### src/rtl/risc16_prog_loader.sv
// Framed byte-stream loader that fills the RISC_16_bit instruction memory while holding the CPU.
// Define LOADER_CHECKSUM_EN to require a trailing XOR checksum byte on every frame.

// Protocol invariants on the loader outputs.
module risc16_prog_loader_chk (
  input logic clk,
  input logic rst,
  input logic in_ready,
  input logic cpu_hold,
  input logic load_done
);
  // The completion pulse releases the CPU, blocks input and lasts a single cycle.
  a_done_release : assert property (@(posedge clk) disable iff (rst)
    load_done |-> (!cpu_hold && !in_ready));
  a_done_pulse : assert property (@(posedge clk) disable iff (rst)
    load_done |=> !load_done);
endmodule

module risc16_prog_loader #(
  parameter int unsigned ADDR_WIDTH = 4,
  parameter logic [7:0]  SYNC_BYTE  = 8'hA5
) (
  input  logic                  clk,
  input  logic                  rst,
  input  logic [7:0]            in_data,
  input  logic                  in_valid,
  output logic                  in_ready,
  output logic                  imem_we,
  output logic [ADDR_WIDTH-1:0] imem_addr,
  output logic [15:0]           imem_wdata,
  output logic                  cpu_hold,
  output logic                  load_done,
  output logic                  load_err
);
  localparam int unsigned CNT_W = ADDR_WIDTH + 1;
  localparam logic [31:0] DEPTH = 32'd1 << ADDR_WIDTH;

  typedef enum logic [2:0] {
    S_IDLE  = 3'd0,
    S_COUNT = 3'd1,
    S_LO    = 3'd2,
    S_HI    = 3'd3,
`ifdef LOADER_CHECKSUM_EN
    S_CSUM  = 3'd4,
`endif
    S_DONE  = 3'd5
  } state_e;

  // State entered once the last data byte (or a zero count) has been consumed.
`ifdef LOADER_CHECKSUM_EN
  localparam state_e S_TAIL = S_CSUM;

  function automatic logic [7:0] csum_fold(input logic [7:0] acc, input logic [7:0] b);
    return acc ^ b;
  endfunction
`else
  localparam state_e S_TAIL = S_DONE;
`endif

  state_e                state_q, state_d;
  logic [ADDR_WIDTH-1:0] addr_q, addr_d;
  logic [CNT_W-1:0]      remaining_q, remaining_d;
  logic [7:0]            lo_q, lo_d;
  logic                  in_ready_q, in_ready_d;
  logic                  imem_we_q, imem_we_d;
  logic [ADDR_WIDTH-1:0] imem_addr_q, imem_addr_d;
  logic [15:0]           imem_wdata_q, imem_wdata_d;
  logic                  cpu_hold_q, cpu_hold_d;
  logic                  load_done_q, load_done_d;
  logic                  load_err_q, load_err_d;
`ifdef LOADER_CHECKSUM_EN
  logic [7:0]            csum_q, csum_d;
`endif
  logic                  accept_s;
  logic                  count_big_s;

  assign accept_s    = in_valid && in_ready_q;
  assign count_big_s = ({24'd0, in_data} > DEPTH);

  // Next-state and registered-output logic for the frame parser.
  always_comb begin
    state_d      = state_q;
    addr_d       = addr_q;
    remaining_d  = remaining_q;
    lo_d         = lo_q;
    imem_we_d    = 1'b0;
    imem_addr_d  = imem_addr_q;
    imem_wdata_d = imem_wdata_q;
    cpu_hold_d   = cpu_hold_q;
    load_err_d   = load_err_q;
    load_done_d  = 1'b0;
`ifdef LOADER_CHECKSUM_EN
    csum_d       = csum_q;
`endif
    case (state_q)
      S_IDLE: begin
        if (accept_s && (in_data == SYNC_BYTE)) begin
          state_d    = S_COUNT;
          cpu_hold_d = 1'b1;
          load_err_d = 1'b0;
          addr_d     = {ADDR_WIDTH{1'b0}};
`ifdef LOADER_CHECKSUM_EN
          csum_d     = 8'h00;
`endif
        end else begin
          state_d = S_IDLE;
        end
      end
      S_COUNT: begin
        if (!accept_s) begin
          state_d = S_COUNT;
        end else if (count_big_s) begin
          load_err_d = 1'b1;
          state_d    = S_IDLE;
        end else if (in_data == 8'h00) begin
          state_d = S_TAIL;
        end else begin
          remaining_d = CNT_W'(in_data);
          state_d     = S_LO;
        end
      end
      S_LO: begin
        if (accept_s) begin
          lo_d    = in_data;
          state_d = S_HI;
`ifdef LOADER_CHECKSUM_EN
          csum_d  = csum_fold(csum_q, in_data);
`endif
        end else begin
          state_d = S_LO;
        end
      end
      S_HI: begin
        if (accept_s) begin
          imem_we_d    = 1'b1;
          imem_addr_d  = addr_q;
          imem_wdata_d = {in_data, lo_q};
          addr_d       = addr_q + ADDR_WIDTH'(1'b1);
          remaining_d  = remaining_q - CNT_W'(1'b1);
`ifdef LOADER_CHECKSUM_EN
          csum_d       = csum_fold(csum_q, in_data);
`endif
          if (remaining_q == CNT_W'(1'b1)) begin
            state_d = S_TAIL;
          end else begin
            state_d = S_LO;
          end
        end else begin
          state_d = S_HI;
        end
      end
`ifdef LOADER_CHECKSUM_EN
      S_CSUM: begin
        if (!accept_s) begin
          state_d = S_CSUM;
        end else if (in_data == csum_q) begin
          state_d = S_DONE;
        end else begin
          load_err_d = 1'b1;
          state_d    = S_IDLE;
        end
      end
`endif
      S_DONE: begin
        state_d = S_IDLE;
      end
      default: begin
        state_d = S_IDLE;
      end
    endcase

    // Entering DONE is the only way the CPU gets released.
    if (state_d == S_DONE) begin
      load_done_d = 1'b1;
      cpu_hold_d  = 1'b0;
    end else begin
      load_done_d = 1'b0;
    end
    in_ready_d = (state_d != S_DONE);
  end

  // State and output registers; reset also drops any write queued for this edge.
  always_ff @(posedge clk) begin
    if (rst) begin
      state_q      <= S_IDLE;
      addr_q       <= {ADDR_WIDTH{1'b0}};
      remaining_q  <= {CNT_W{1'b0}};
      lo_q         <= 8'h00;
      in_ready_q   <= 1'b1;
      imem_we_q    <= 1'b0;
      imem_addr_q  <= {ADDR_WIDTH{1'b0}};
      imem_wdata_q <= 16'h0000;
      cpu_hold_q   <= 1'b0;
      load_done_q  <= 1'b0;
      load_err_q   <= 1'b0;
`ifdef LOADER_CHECKSUM_EN
      csum_q       <= 8'h00;
`endif
    end else begin
      state_q      <= state_d;
      addr_q       <= addr_d;
      remaining_q  <= remaining_d;
      lo_q         <= lo_d;
      in_ready_q   <= in_ready_d;
      imem_we_q    <= imem_we_d;
      imem_addr_q  <= imem_addr_d;
      imem_wdata_q <= imem_wdata_d;
      cpu_hold_q   <= cpu_hold_d;
      load_done_q  <= load_done_d;
      load_err_q   <= load_err_d;
`ifdef LOADER_CHECKSUM_EN
      csum_q       <= csum_d;
`endif
    end
  end

  assign in_ready   = in_ready_q;
  assign imem_we    = imem_we_q;
  assign imem_addr  = imem_addr_q;
  assign imem_wdata = imem_wdata_q;
  assign cpu_hold   = cpu_hold_q;
  assign load_done  = load_done_q;
  assign load_err   = load_err_q;

  risc16_prog_loader_chk u_chk (
    .clk      (clk),
    .rst      (rst),
    .in_ready (in_ready),
    .cpu_hold (cpu_hold),
    .load_done(load_done)
  );
endmodule

### config.mk
export PLATFORM = asap7
export DESIGN_NAME = risc16_prog_loader
export DESIGN_NICKNAME = d
export VERILOG_FILES = /design/src/rtl/risc16_prog_loader.sv
export SDC_FILE = /design/constraint.sdc
export NUM_CORES = 1
export LEC_CHECK = 0
export BUFFER_PORTS_ARGS = -buffer_cell BUFx2_ASAP7_75t_R
export CAP_MARGIN = 40
export CORE_ASPECT_RATIO = 1.1
export CORE_UTILIZATION = 63
export CORNER = TC
export CTS_BUF_LIST = BUFx2_ASAP7_75t_R
export DETAILED_ROUTE_END_ITERATION = 10
export PLACE_DENSITY = 0.88
export SKIP_LAST_GASP = 1
export SLEW_MARGIN = 20
export SYNTH_ARGS = -nofsm -noshare
export SYNTH_HDL_FRONTEND = slang
export SYNTH_SLANG_ARGS = --single-unit
### constraint.sdc
# times in ps, capacitances in fF
create_clock -name clk -period 511 [get_ports clk]
set_input_delay 25.55 -clock clk [delete_from_list [all_inputs] [get_ports clk]]
set_output_delay 25.55 -clock clk [all_outputs]
set_load 1 [all_outputs]
==> results of run 1 <==
==> layout by cell type (no fill, tap or decap) <==
cell      netlist  layout
AND2x2          5       5
DFFHQNx1       44      44
AO21x1          5       5
OA211x2        29      29
OR3x1           5       5
XNOR2x2         1       1
OAI21x1         3       3
AND3x1          7       7
AO33x2          1       1
OAI22x1         1       1
AO21x2          1       1
INVx3           0       2
INVx1          32      32
NOR2x1          7       7
BUFx3           0       1
AOI221x1        1       1
INVx2           1       1
BUFx2          16      42
NAND2x1        28      28
OR4x1           5       5
AND4x1         10      10
XOR2x2          2       2
AND5x1          3       3
OR2x2          11      11
AOI211x1        4       4
OR5x1           2       2
OA21x2          6       6
AOI21x1         5       5
==> per-layer routing <==
layer  up-vias  global-route usage
M7           -                   0
M6           0                   0
M5           0              0.0258
M4          23              0.0243
M3         117               0.158
M2        1141               0.191
M1         864                   -
==> cell usage after synthesis (all sizes together), types with 2 or more instances <==
cell | number | area share
AND2 | 5 | 0.014
AND3 | 7 | 0.020
AND4 | 10 | 0.034
AND5 | 3 | 0.012
AO21 | 6 | 0.018
AOI21 | 5 | 0.019
AOI211 | 4 | 0.023
BUF | 16 | 0.039
DFFHQN | 44 | 0.42
INV | 33 | 0.048
NAND2 | 28 | 0.081
NOR2 | 7 | 0.020
OA21 | 6 | 0.020
OA211 | 29 | 0.11
OAI21 | 3 | 0.012
OR2 | 11 | 0.032
OR3 | 5 | 0.014
OR4 | 5 | 0.017
OR5 | 2 | 0.0077
XOR2 | 2 | 0.011
==> registers in the layout (all words and copies together) (netlist names) <==
name         flops
state_q          2
imem_wdata      16
cpu_hold         1
in_ready         1
remaining_q      5
imem_we          1
imem_addr        4
load_err         1
load_done        1
lo_q             8
addr_q           4
==> what timing repair did <==
action	in CTS	in global routing
hold buffers	1	1
setup endpoints to repair	0	0
endpoints found under the hold margin	6	1
==> where the power goes <==
part	leakage, nW	internal [mW]	total (mW)	switching, mW
Sequential	9.61	0.101	0.101	0.0000119
Combinational	23.1	0.00234	0.00710	0.00474
Clock	0.495	0.0117	0.0437	0.0320
==> worst max-delay path by stage <==
stage,start,end,cells after the start
4_1_cts,load_done,addr_q[2],6
3_5_place_dp,load_done,addr_q[2],6
6_report,load_done,imem_addr[0],6
2_1_floorplan,load_done,addr_q[1],6
5_1_grt,load_done,imem_addr[0],6
3_3_place_gp,load_done,addr_q[2],6
==> through the flow <==
stage	instances	hold slack, ps
after global routing	316	2.19
after global placement	307	54.9
after detailed placement	307	55.5
final	316	4.18
after CTS	315	2.68
after floorplan	235	45.0
==> layout make-up <==
cell class / count / area, µm²
timing repair buffer: 38 / 2.78
sequential: 44 / 12.8
multi-input combinational: 142 / 14.8
clock inverter: 2 / 0.146
clock buffer: 5 / 0.365
tap: 52 / 1.52
fill: 250 / 12.0
inverter: 33 / 1.46
==> cell families after synthesis <==
logic type | Yosys count | synth area share
AO/OA/AOI/OAI | 56 | 0.220
XOR/XNOR | 3 | 0.0159
buffers and inverters | 49 | 0.0868
flip-flops | 44 | 0.425
AND/OR/NAND/NOR | 83 | 0.252
==> results by group, run 1 <==
Status
  – Status: complete, no violations

Cells and area
  – Nets@finish: 275
  – Final Util: 0.738
  – Share of cells above drive strength 1: 0.386
  – Finished Cell Area: 33.9 µm²
  – Area growth, synth to finish: 12.1%
  – Diodes inserted: 0

Setup path
  – Critical Path Slowest Stage Cell: DFFHQNx1
  – Crit path max fanout: 36
  – Crit path DAT: 378 ps
  – Worst r2r src: load_done
  – Worst r2r dst: imem_addr[0]
  – Startpoint Class: flip-flop
  – CP peak stage delay: 83 ps
  – Worst Path Buf+Inv: 2
  – Critical-path cell list: INVx2 > OR3x1 > NOR2x1 > BUFx3 > NAND2x1 > OA211x2
  – Reg2Reg Depth: 6
  – Top delay family on crit path: simple AND/OR/NAND/NOR gates
  – Reg2Reg Setup Slack: 186 ps
  – Crit Path Class: flip-flop to flip-flop
  – Worst endpoint required time: 564 ps
  – Crit path capture type: flip-flop

Logic synthesis
  – Ys flop type: DFFHQNx1
  – Syn Nets: 246
  – Synth cell types: 26
  – Synthesized instance count: 235
  – Synth Cell Area: 30.2 µm²
  – Syn_area_per_cell: 0.129 µm²
  – FF+latch count, synth: 44
  – Yosys Warn Count: 1
  – Post-synthesis sequential area ratio: 0.425
  – Synth async-reset ratio: 0

Routing
  – M4 WL post-DR: 47 µm
  – WL M3: 242 µm
  – Final antenna-violating net count: 0
  – Top Metal Used: M5
  – Via density: 6.79
  – DRT Pass-1 Iters: 4
  – Average wire per standard cell: 1.61 µm
  – Drt drc: 0
  – Wire length on M2: 199 µm
  – Iteration-0 DRC Markers: 29
  – Via count: 2145
  – Drt total wl: 508 µm

Clock network
  – Post-CTS setup buffers: 0
  – Root Driver: BUFx2
  – Clk Latency, worst-skew pair: 54 ps
  – H-tree Lvls: 2
  – CTS clk-pin slew, worst paths: 37 ps
  – Clk sinks: 44
  – CTS resizes: 0
  – Num CTS Buffers: 5
  – Clk buf depth: 2
  – CTS tree: done

Power and ir drop
  – Leakage: 33.2 nW
  – Pwr Total: 152 µW
  – PD cells: 4480 mW/mm²
  – Max IR drop VDD: 0.00136 V

Timing
  – Crit share post-route: 0.636
  – Setup TNS: 0 ps
  – Max frequency: 3.08 GHz
  – Final WS setup: 186 ps
  – Final number of setup-violating endpoints: 0
  – Worst Tran Pin Value: 214 ps
  – Final hold viol count: 0
  – Fin. max-slew vios: 0
  – Period minus WS final: 325 ps
  – Rel. slew slack: 0.333
  – RSZ-0062 raised after global routing: no
  – Skew final: 5.43 ps

Die
  – Die width: 8.60 µm
  – DIE HEIGHT: 9.26 µm
  – Starting Density: 0.659
  – Die ar.: 79.7 µm²
  – Core ar.: 45.9 µm²
  – Row cnt: 26
  – I/O pin count: 36

GRT
  – First-pass GRT wire length: 866 µm
  – Global route overflow: 0
  – Vias in the first global route: 1953
  – GR Util All Layers: 0.0820
  – Largest net degree at the start of global routing: 39

Place
  – DP HPWL: 368 µm
  – DP Area: 33.2 µm²
  – IO Port Bufs: 35
  – Place WS: 192 ps
  – Gp weighted congestion: 0.502

Hold path
  – Worst hold-check path type: input port to flip-flop
  – Hold depth: 2
  – Hold EP: lo_q[7]
  – Hold wc startpoint: in_data[7]

Job
  – Maxcap violations: 0
(Power assumes the default switching activity.)
==> run 2: changes to the inputs <==
Settings changed: ABC_AREA set to 1, CORE_UTILIZATION 63 to 59, PLACE_DENSITY 0.88 to 0.83.
Clock period 511 ps to 320 ps, I/O delays scaled along.
==> results by group, run 2 <==
Power and ir drop
  – Combinational share of power: 0.071 (+0.024)
  – PD cells: 6490 mW/mm² (+45%)
  – Pint: 189 µW (+65%)
  – Leakage: 38.9 nW (+17%)
  – Clock Power Share: 0.290 (+0.002)
  – Max IR drop VDD: 0.00179 V (+31%)
  – Sw Share: 0.249 (+0.00678)
  – Psw: 62.8 µW (+71%)
  – Flop pwr share: 0.639 (-0.026)

Hold path
  – Worst hold-check path type: input port to flip-flop

Logic synthesis
  – Synthesized instance count: 276 (+17%)
  – FF+latch count, synth: 44 (unchanged)
  – Synth cell count leaders: 52 x INVx1, 44 x DFFHQNx1, 36 x OA21x2, 29 x NAND2x1, 17 x AOI21x1
  – Yosys Warn Count: 1 (unchanged)
  – Synth async-reset ratio: 0 (unchanged)
  – Synth cell types: 28 (+7.7%)
  – Most frequent cell after synthesis: INVx1
  – Yosys top cell by area: DFFHQNx1
  – Area contributors post-synth: DFFHQNx1 38%, OA21x2 11%, NAND2x1 7.5%
  – Syn_area_per_cell: 0.123 µm² (-4.7%)
  – Synth Cell Area: 33.8 µm² (+12%)
  – Syn Nets: 287 (+17%)
  – Area share of the leading cell type in the synthesized netlist: 0.379 (-0.0452)
  – Ys flop type: DFFHQNx1
  – Post-synthesis sequential area ratio: 0.379 (-0.0452)

Setup path
  – Crit path DAT: 334 ps (-44 ps)
  – Crit path capture type: flip-flop
  – CP peak stage delay: 72 ps (-12 ps)
  – Critical Path Slowest Stage Cell: DFFHQNx1
  – Startpoint Class: flip-flop
  – Critical-path cell list: INVx4 > NOR2x2 > NAND2x2 > BUFx3 > NOR2x1 > AOI21x1 > INVx4 > OAI21x1 > AOI21x1
  – Crit Path Class: flip-flop to flip-flop
  – Worst endpoint required time: 373 ps (-191 ps)
  – Crit path max fanout: 11 (-69%)

Job
  – Maxcap violations: 0 (unchanged)

Die
  – Die ar.: 91.6 µm² (+15%)
  – DIE HEIGHT: 9.94 µm (+7.3%)
  – Die width: 9.22 µm (+7.1%)
  – Starting Density: 0.602 (-0.0574)
  – Row cnt: 29 (+12%)
  – Core ar.: 56.2 µm² (+23%)
  – I/O pin count: 36 (unchanged)

Cells and area
  – Share of cells above drive strength 1: 0.394 (+0.00748)
  – Most common cell after layout, fill and taps aside: BUFx2
  – Final Util: 0.691 (-0.0472)
  – Most frequent cells in the layout: 55 x BUFx2, 52 x INVx1, 44 x DFFHQNx1
  – Nets@finish: 335 (+22%)
  – Diodes inserted: 0 (unchanged)
  – Area growth, synth to finish: 14.9%
  – Flip-flop count of the largest register, all copies and words added: 16 (unchanged)

Routing
  – Final antenna-violating net count: 0 (unchanged)
  – DRT Pass-1 Iters: 2 (-2)
  – Drt drc: 0 (unchanged)
  – Iteration-0 DRC Markers: 25 (-14%)
  – Via density: 5.96 (-12%)
  – Drt total wl: 520 µm (+2.4%)
  – Via count: 2284 (+6.5%)
  – Average wire per standard cell: 1.36 µm (-16%)

Clock network
  – CTS tree: done
  – Root Driver: BUFx2
  – Clk buf depth: 2 (unchanged)
  – Clk Latency, worst-skew pair: 55 ps (about the same)
  – CTS clk-pin slew, worst paths: 40 ps (+3 ps)
  – CTS resizes: 0 (unchanged)
  – Num CTS Buffers: 5 (unchanged)
  – Clk sinks: 44 (unchanged)
  – H-tree Lvls: 2 (unchanged)
  – Post-CTS setup buffers: 0 (unchanged)

Place
  – Gp weighted congestion: 0.499 (-0.72%)
  – Place WS: 44.5 ps (-148 ps)
  – IO Port Bufs: 35 (unchanged)
  – DP HPWL: 397 µm (+7.9%)

Timing
  – Crit share post-route: 0.878 (+0.242)
  – Rel. slew slack: 0.703 (+0.370)
  – Final number of setup-violating endpoints: 0 (unchanged)
  – Max frequency: 3.56 GHz (+16%)
  – Skew final: 4.86 ps (-0.565 ps)
  – Final hold viol count: 0 (unchanged)
  – Final WS setup: 39.0 ps (-147 ps)
  – Period minus WS final: 281 ps (-44.1 ps)
  – RSZ-0062 raised after global routing: no
  – Setup TNS: 0 ps (unchanged)
  – Worst Tran Pin Value: 95.1 ps (-118 ps)
  – Fin. max-slew vios: 0 (unchanged)

GRT
  – Largest net degree at the start of global routing: 29 (-26%)
  – GR Util All Layers: 0.0739 (-0.00818)
  – Global route overflow: 0 (unchanged)
  – First-pass GRT wire length: 893 µm (+3.1%)
  – Vias in the first global route: 2153 (+10%)

Status
  – Status: complete, no violations
-- run 2: path summary, 6_finish.rpt --
check | from | to | slack (ps) | cells past startpoint
setup reg to reg | load_done | remaining_q[4] | 39 | 9
hold reg to reg | imem_addr[2] | imem_addr[2] | 51 | 1
setup / recovery | load_done | remaining_q[4] | 39 | 9
hold / removal | in_data[4] | imem_wdata[12] | 3 | 3
-- run 2: logic make-up (layout without fill, tap and decap cells) --
| group | after synthesis | count (layout) | share of synthesized area |
|---|---|---|---|
| AO/OA/AOI/OAI | 88 | 88 | 0.280 |
| XOR/XNOR | 2 | 2 | 0.00948 |
| buffers and inverters | 71 | 120 | 0.119 |
| flip-flops | 44 | 44 | 0.379 |
| AND/OR/NAND/NOR | 71 | 71 | 0.212 |
-- run 2: final cells by class --
type	count	area, µm²
clock buffers	6	0.437
clock inverters	2	0.131
fillers	320	17.4
inverters	59	2.90
multi-input cells	161	17.0
flip-flops and latches	44	12.8
well taps	58	1.69
repair buffers	53	3.92
-- run 2: power groups by stage --
stage | registers, mW | clock network, mW | logic (mW)
after global routing | 0.161 | 0.0781 | 0.0189
after floorplan | 0.169 | 0 | 0.0108
final | 0.161 | 0.0732 | 0.0180
after detailed placement | 0.169 | 0 | 0.0153
after global placement | 0.169 | 0 | 0.0152
after CTS | 0.161 | 0.0739 | 0.0179
-- run 2: metrics by stage --
| step | power, mW | std cells | cell area, µm² | hold WS, ps |
|---|---|---|---|---|
| global placement | 0.184 | 361 | 37.3 | 47.9 |
| floorplan | 0.179 | 276 | 33.8 | 26.8 |
| finish | 0.252 | 383 | 38.9 | 3.15 |
| detailed placement | 0.184 | 361 | 37.3 | 47.4 |
| global route | 0.258 | 383 | 38.9 | 1.20 |
| CTS | 0.253 | 382 | 38.8 | 1.48 |
-- run 2: routing by layer --
metal,GRT usage,vias up,wire (µm)
M1,-,966,-
M2,0.162,1214,219
M5,0.0252,0,19
M3,0.149,81,251
M6,0,0,0
M4,0.0239,23,29
M7,0,-,0
-- run 2: critical path, delay by kind of cell (launching register included) --
kind	cells	cell delay, ps
and+or+nand+nor	3	55
AOI/OAI and AO/OA	3	77
buffers and inverters	3	72
DFF	1	72
-- run 2: timing repair --
item	in CTS	in global routing
endpoints found under the setup margin	0	0
hold buffers	13	1
endpoints found under the hold margin	19	1
==> run 3: changes to the inputs <==
Settings changed: CORE_UTILIZATION 59 to 54, PLACE_DENSITY 0.83 to 0.8.
Clock period 320 ps to 236 ps, I/O delays scaled along.
==> results by group, run 3 (synthesized netlist as in run 2, its figures left out) <==
Cells and area
  – Final Util: 0.682 (-0.00872)
  – Most frequent cells in the layout: 60 x BUFx2, 52 x INVx1, 43 x DFFHQNx1
  – Filler cells: 352 (+10%)
  – Sequential Area: 12.8 µm² (+0.11%)
  – Flip-flop count of the largest register, all copies and words added: 16 (unchanged)
  – Diodes inserted: 0 (unchanged)
  – Most common cell after layout, fill and taps aside: BUFx2
  – Multi-input gate area: 17.1 µm² (+0.77%)
  – Share of cells above drive strength 1: 0.445 (+0.0516)
  – Area growth, synth to finish: 22.7%
  – Nets@finish: 358 (+6.9%)

Setup path
  – Startpoint Class: flip-flop
  – Crit path DAT: 275 ps (-59 ps)
  – Crit Path Class: flip-flop to flip-flop
  – Reg2Reg Depth: 9 (unchanged)
  – Worst endpoint required time: 276 ps (-97 ps)
  – Crit path max fanout: 6 (-5)
  – Crit path capture type: flip-flop

Power and ir drop
  – Max IR drop VDD: 0.00251 V (+40%)
  – Leakage: 44.6 nW (+15%)
  – Pwr Total: 345 µW (+37%)
  – PD cells: 8320 mW/mm² (+28%)

Die
  – Die ar.: 98.3 µm² (+7.3%)
  – I/O pin count: 36 (unchanged)
  – DIE HEIGHT: 10.3 µm (+3.6%)
  – Core ar.: 60.8 µm² (+8.1%)
  – Row cnt: 30 (+3.4%)
  – Starting Density: 0.556 (-0.0452)
  – Die width: 9.55 µm (+3.5%)

Timing
  – Final WS setup: 0.554 ps (-38.4 ps)
  – Final hold viol count: 0 (unchanged)
  – Fin. max-slew vios: 0 (unchanged)
  – Worst Tran Pin Value: 66.5 ps (-28.6 ps)
  – Final number of setup-violating endpoints: 0 (unchanged)
  – Period minus WS final: 235 ps (-45.6 ps)
  – Crit share post-route: 0.998 (+0.119)
  – RSZ-0062 raised after global routing: yes
  – Rel. slew slack: 0.792 (+0.0895)
  – Setup TNS: 0 ps (unchanged)
  – Worst Hold Slack: 10.8 ps (+7.62 ps)
  – Skew final: 5.59 ps (+0.726 ps)
  – Max frequency: 4.25 GHz (+19%)

Clock network
  – H-tree Lvls: 2 (unchanged)
  – Root Driver: BUFx2
  – CTS tree: done
  – Clk Latency, worst-skew pair: 55 ps (about the same)
  – Clk sinks: 44 (unchanged)
  – Clk buf depth: 2 (unchanged)
  – CTS clk-pin slew, worst paths: 41 ps (about the same)
  – Num CTS Buffers: 5 (unchanged)

Place
  – Gp weighted congestion: 0.501 (+0.52%)
  – IO Port Bufs: 35 (unchanged)
  – DP HPWL: 418 µm (+5.4%)
  – Place WS: -12.1 ps (-56.6 ps)

GRT
  – GR Util All Layers: 0.0712 (-0.00264)
  – Vias in the first global route: 2214 (+2.8%)
  – Largest net degree at the start of global routing: 28 (-3.4%)
  – First-pass GRT wire length: 927 µm (+3.8%)
  – Global route overflow: 0 (unchanged)

Routing
  – Via density: 5.91 (-0.83%)
  – M4 WL post-DR: 40 µm (+38%)
  – Wire length on M2: 222 µm (+1.4%)
  – Drt drc: 0 (unchanged)
  – Final antenna-violating net count: 0 (unchanged)
  – Iteration-0 DRC Markers: 46 (+84%)
  – Via count: 2413 (+5.6%)
  – DRT Pass-1 Iters: 2 (unchanged)
  – Average wire per standard cell: 1.37 µm (+0.55%)
  – Drt total wl: 557 µm (+7.1%)
  – WL M3: 275 µm (+9.6%)

Hold path
  – Hold depth: 4 (+1)
  – Worst hold-check path type: input port to flip-flop

Job
  – Maxcap violations: 0 (unchanged)

Status
  – Status: complete, no violations
[run 3: final cells by class]
type                       count  area share
inverter                      59      0.0710
tap                           60      0.0422
clock inverter                 2     0.00316
multi-input combinational    161       0.412
sequential                    44       0.310
clock buffer                   6      0.0105
timing repair buffer          76       0.152
[run 3: timing repair]
| item | CTS | global route |
|---|---|---|
| resized for setup | 4 | 6 |
| endpoints found under the setup margin | 21 | 23 |
| endpoints found under the hold margin | 20 | 1 |
| hold buffers | 18 | 1 |
| cloned | 0 | 1 |
| setup buffers | 4 | 1 |
| pin swaps | 1 | 6 |
[run 3: critical path: stages (launching register included)]
cell,delay [ps]
DFFHQNx1,68
INVx4,11
AND2x4,22
BUFx3,24
OAI21x1,15
AOI21x1,15
BUFx6f,25
INVx6,12
OAI21x1,11
AOI21x1,13
[run 3: final timing paths]
path | startpoint | endpoint | slack (ps)
worst max-delay path | in_ready | remaining_q[4] | 0.6
worst min-delay path | in_data[3] | imem_wdata[11] | 11
worst max register to register | in_ready | remaining_q[4] | 0.6
worst min register to register | load_err | load_err | 50
[run 3: stage by stage]
stage	area, µm²	instances
6_report	41.5	408
5_1_grt	41.5	408
4_1_cts	41.1	405
3_5_place_dp	38.7	375
3_3_place_gp	38.7	375
2_1_floorplan	33.9	276
[run 3: layer usage]
layer,part of all wire,track usage
M6,0,0
M5,0.032,0.0216
M2,0.40,0.158
M3,0.49,0.144
M7,0,0
M4,0.072,0.0230
[run 3: report_power, final]
group	switching (mW)	total [mW]	internal (mW)	leakage, nW
combinational	0.0155	0.0268	0.0113	34.4
sequential	0.0000398	0.218	0.218	9.66
clock	0.0713	0.100	0.0288	0.537
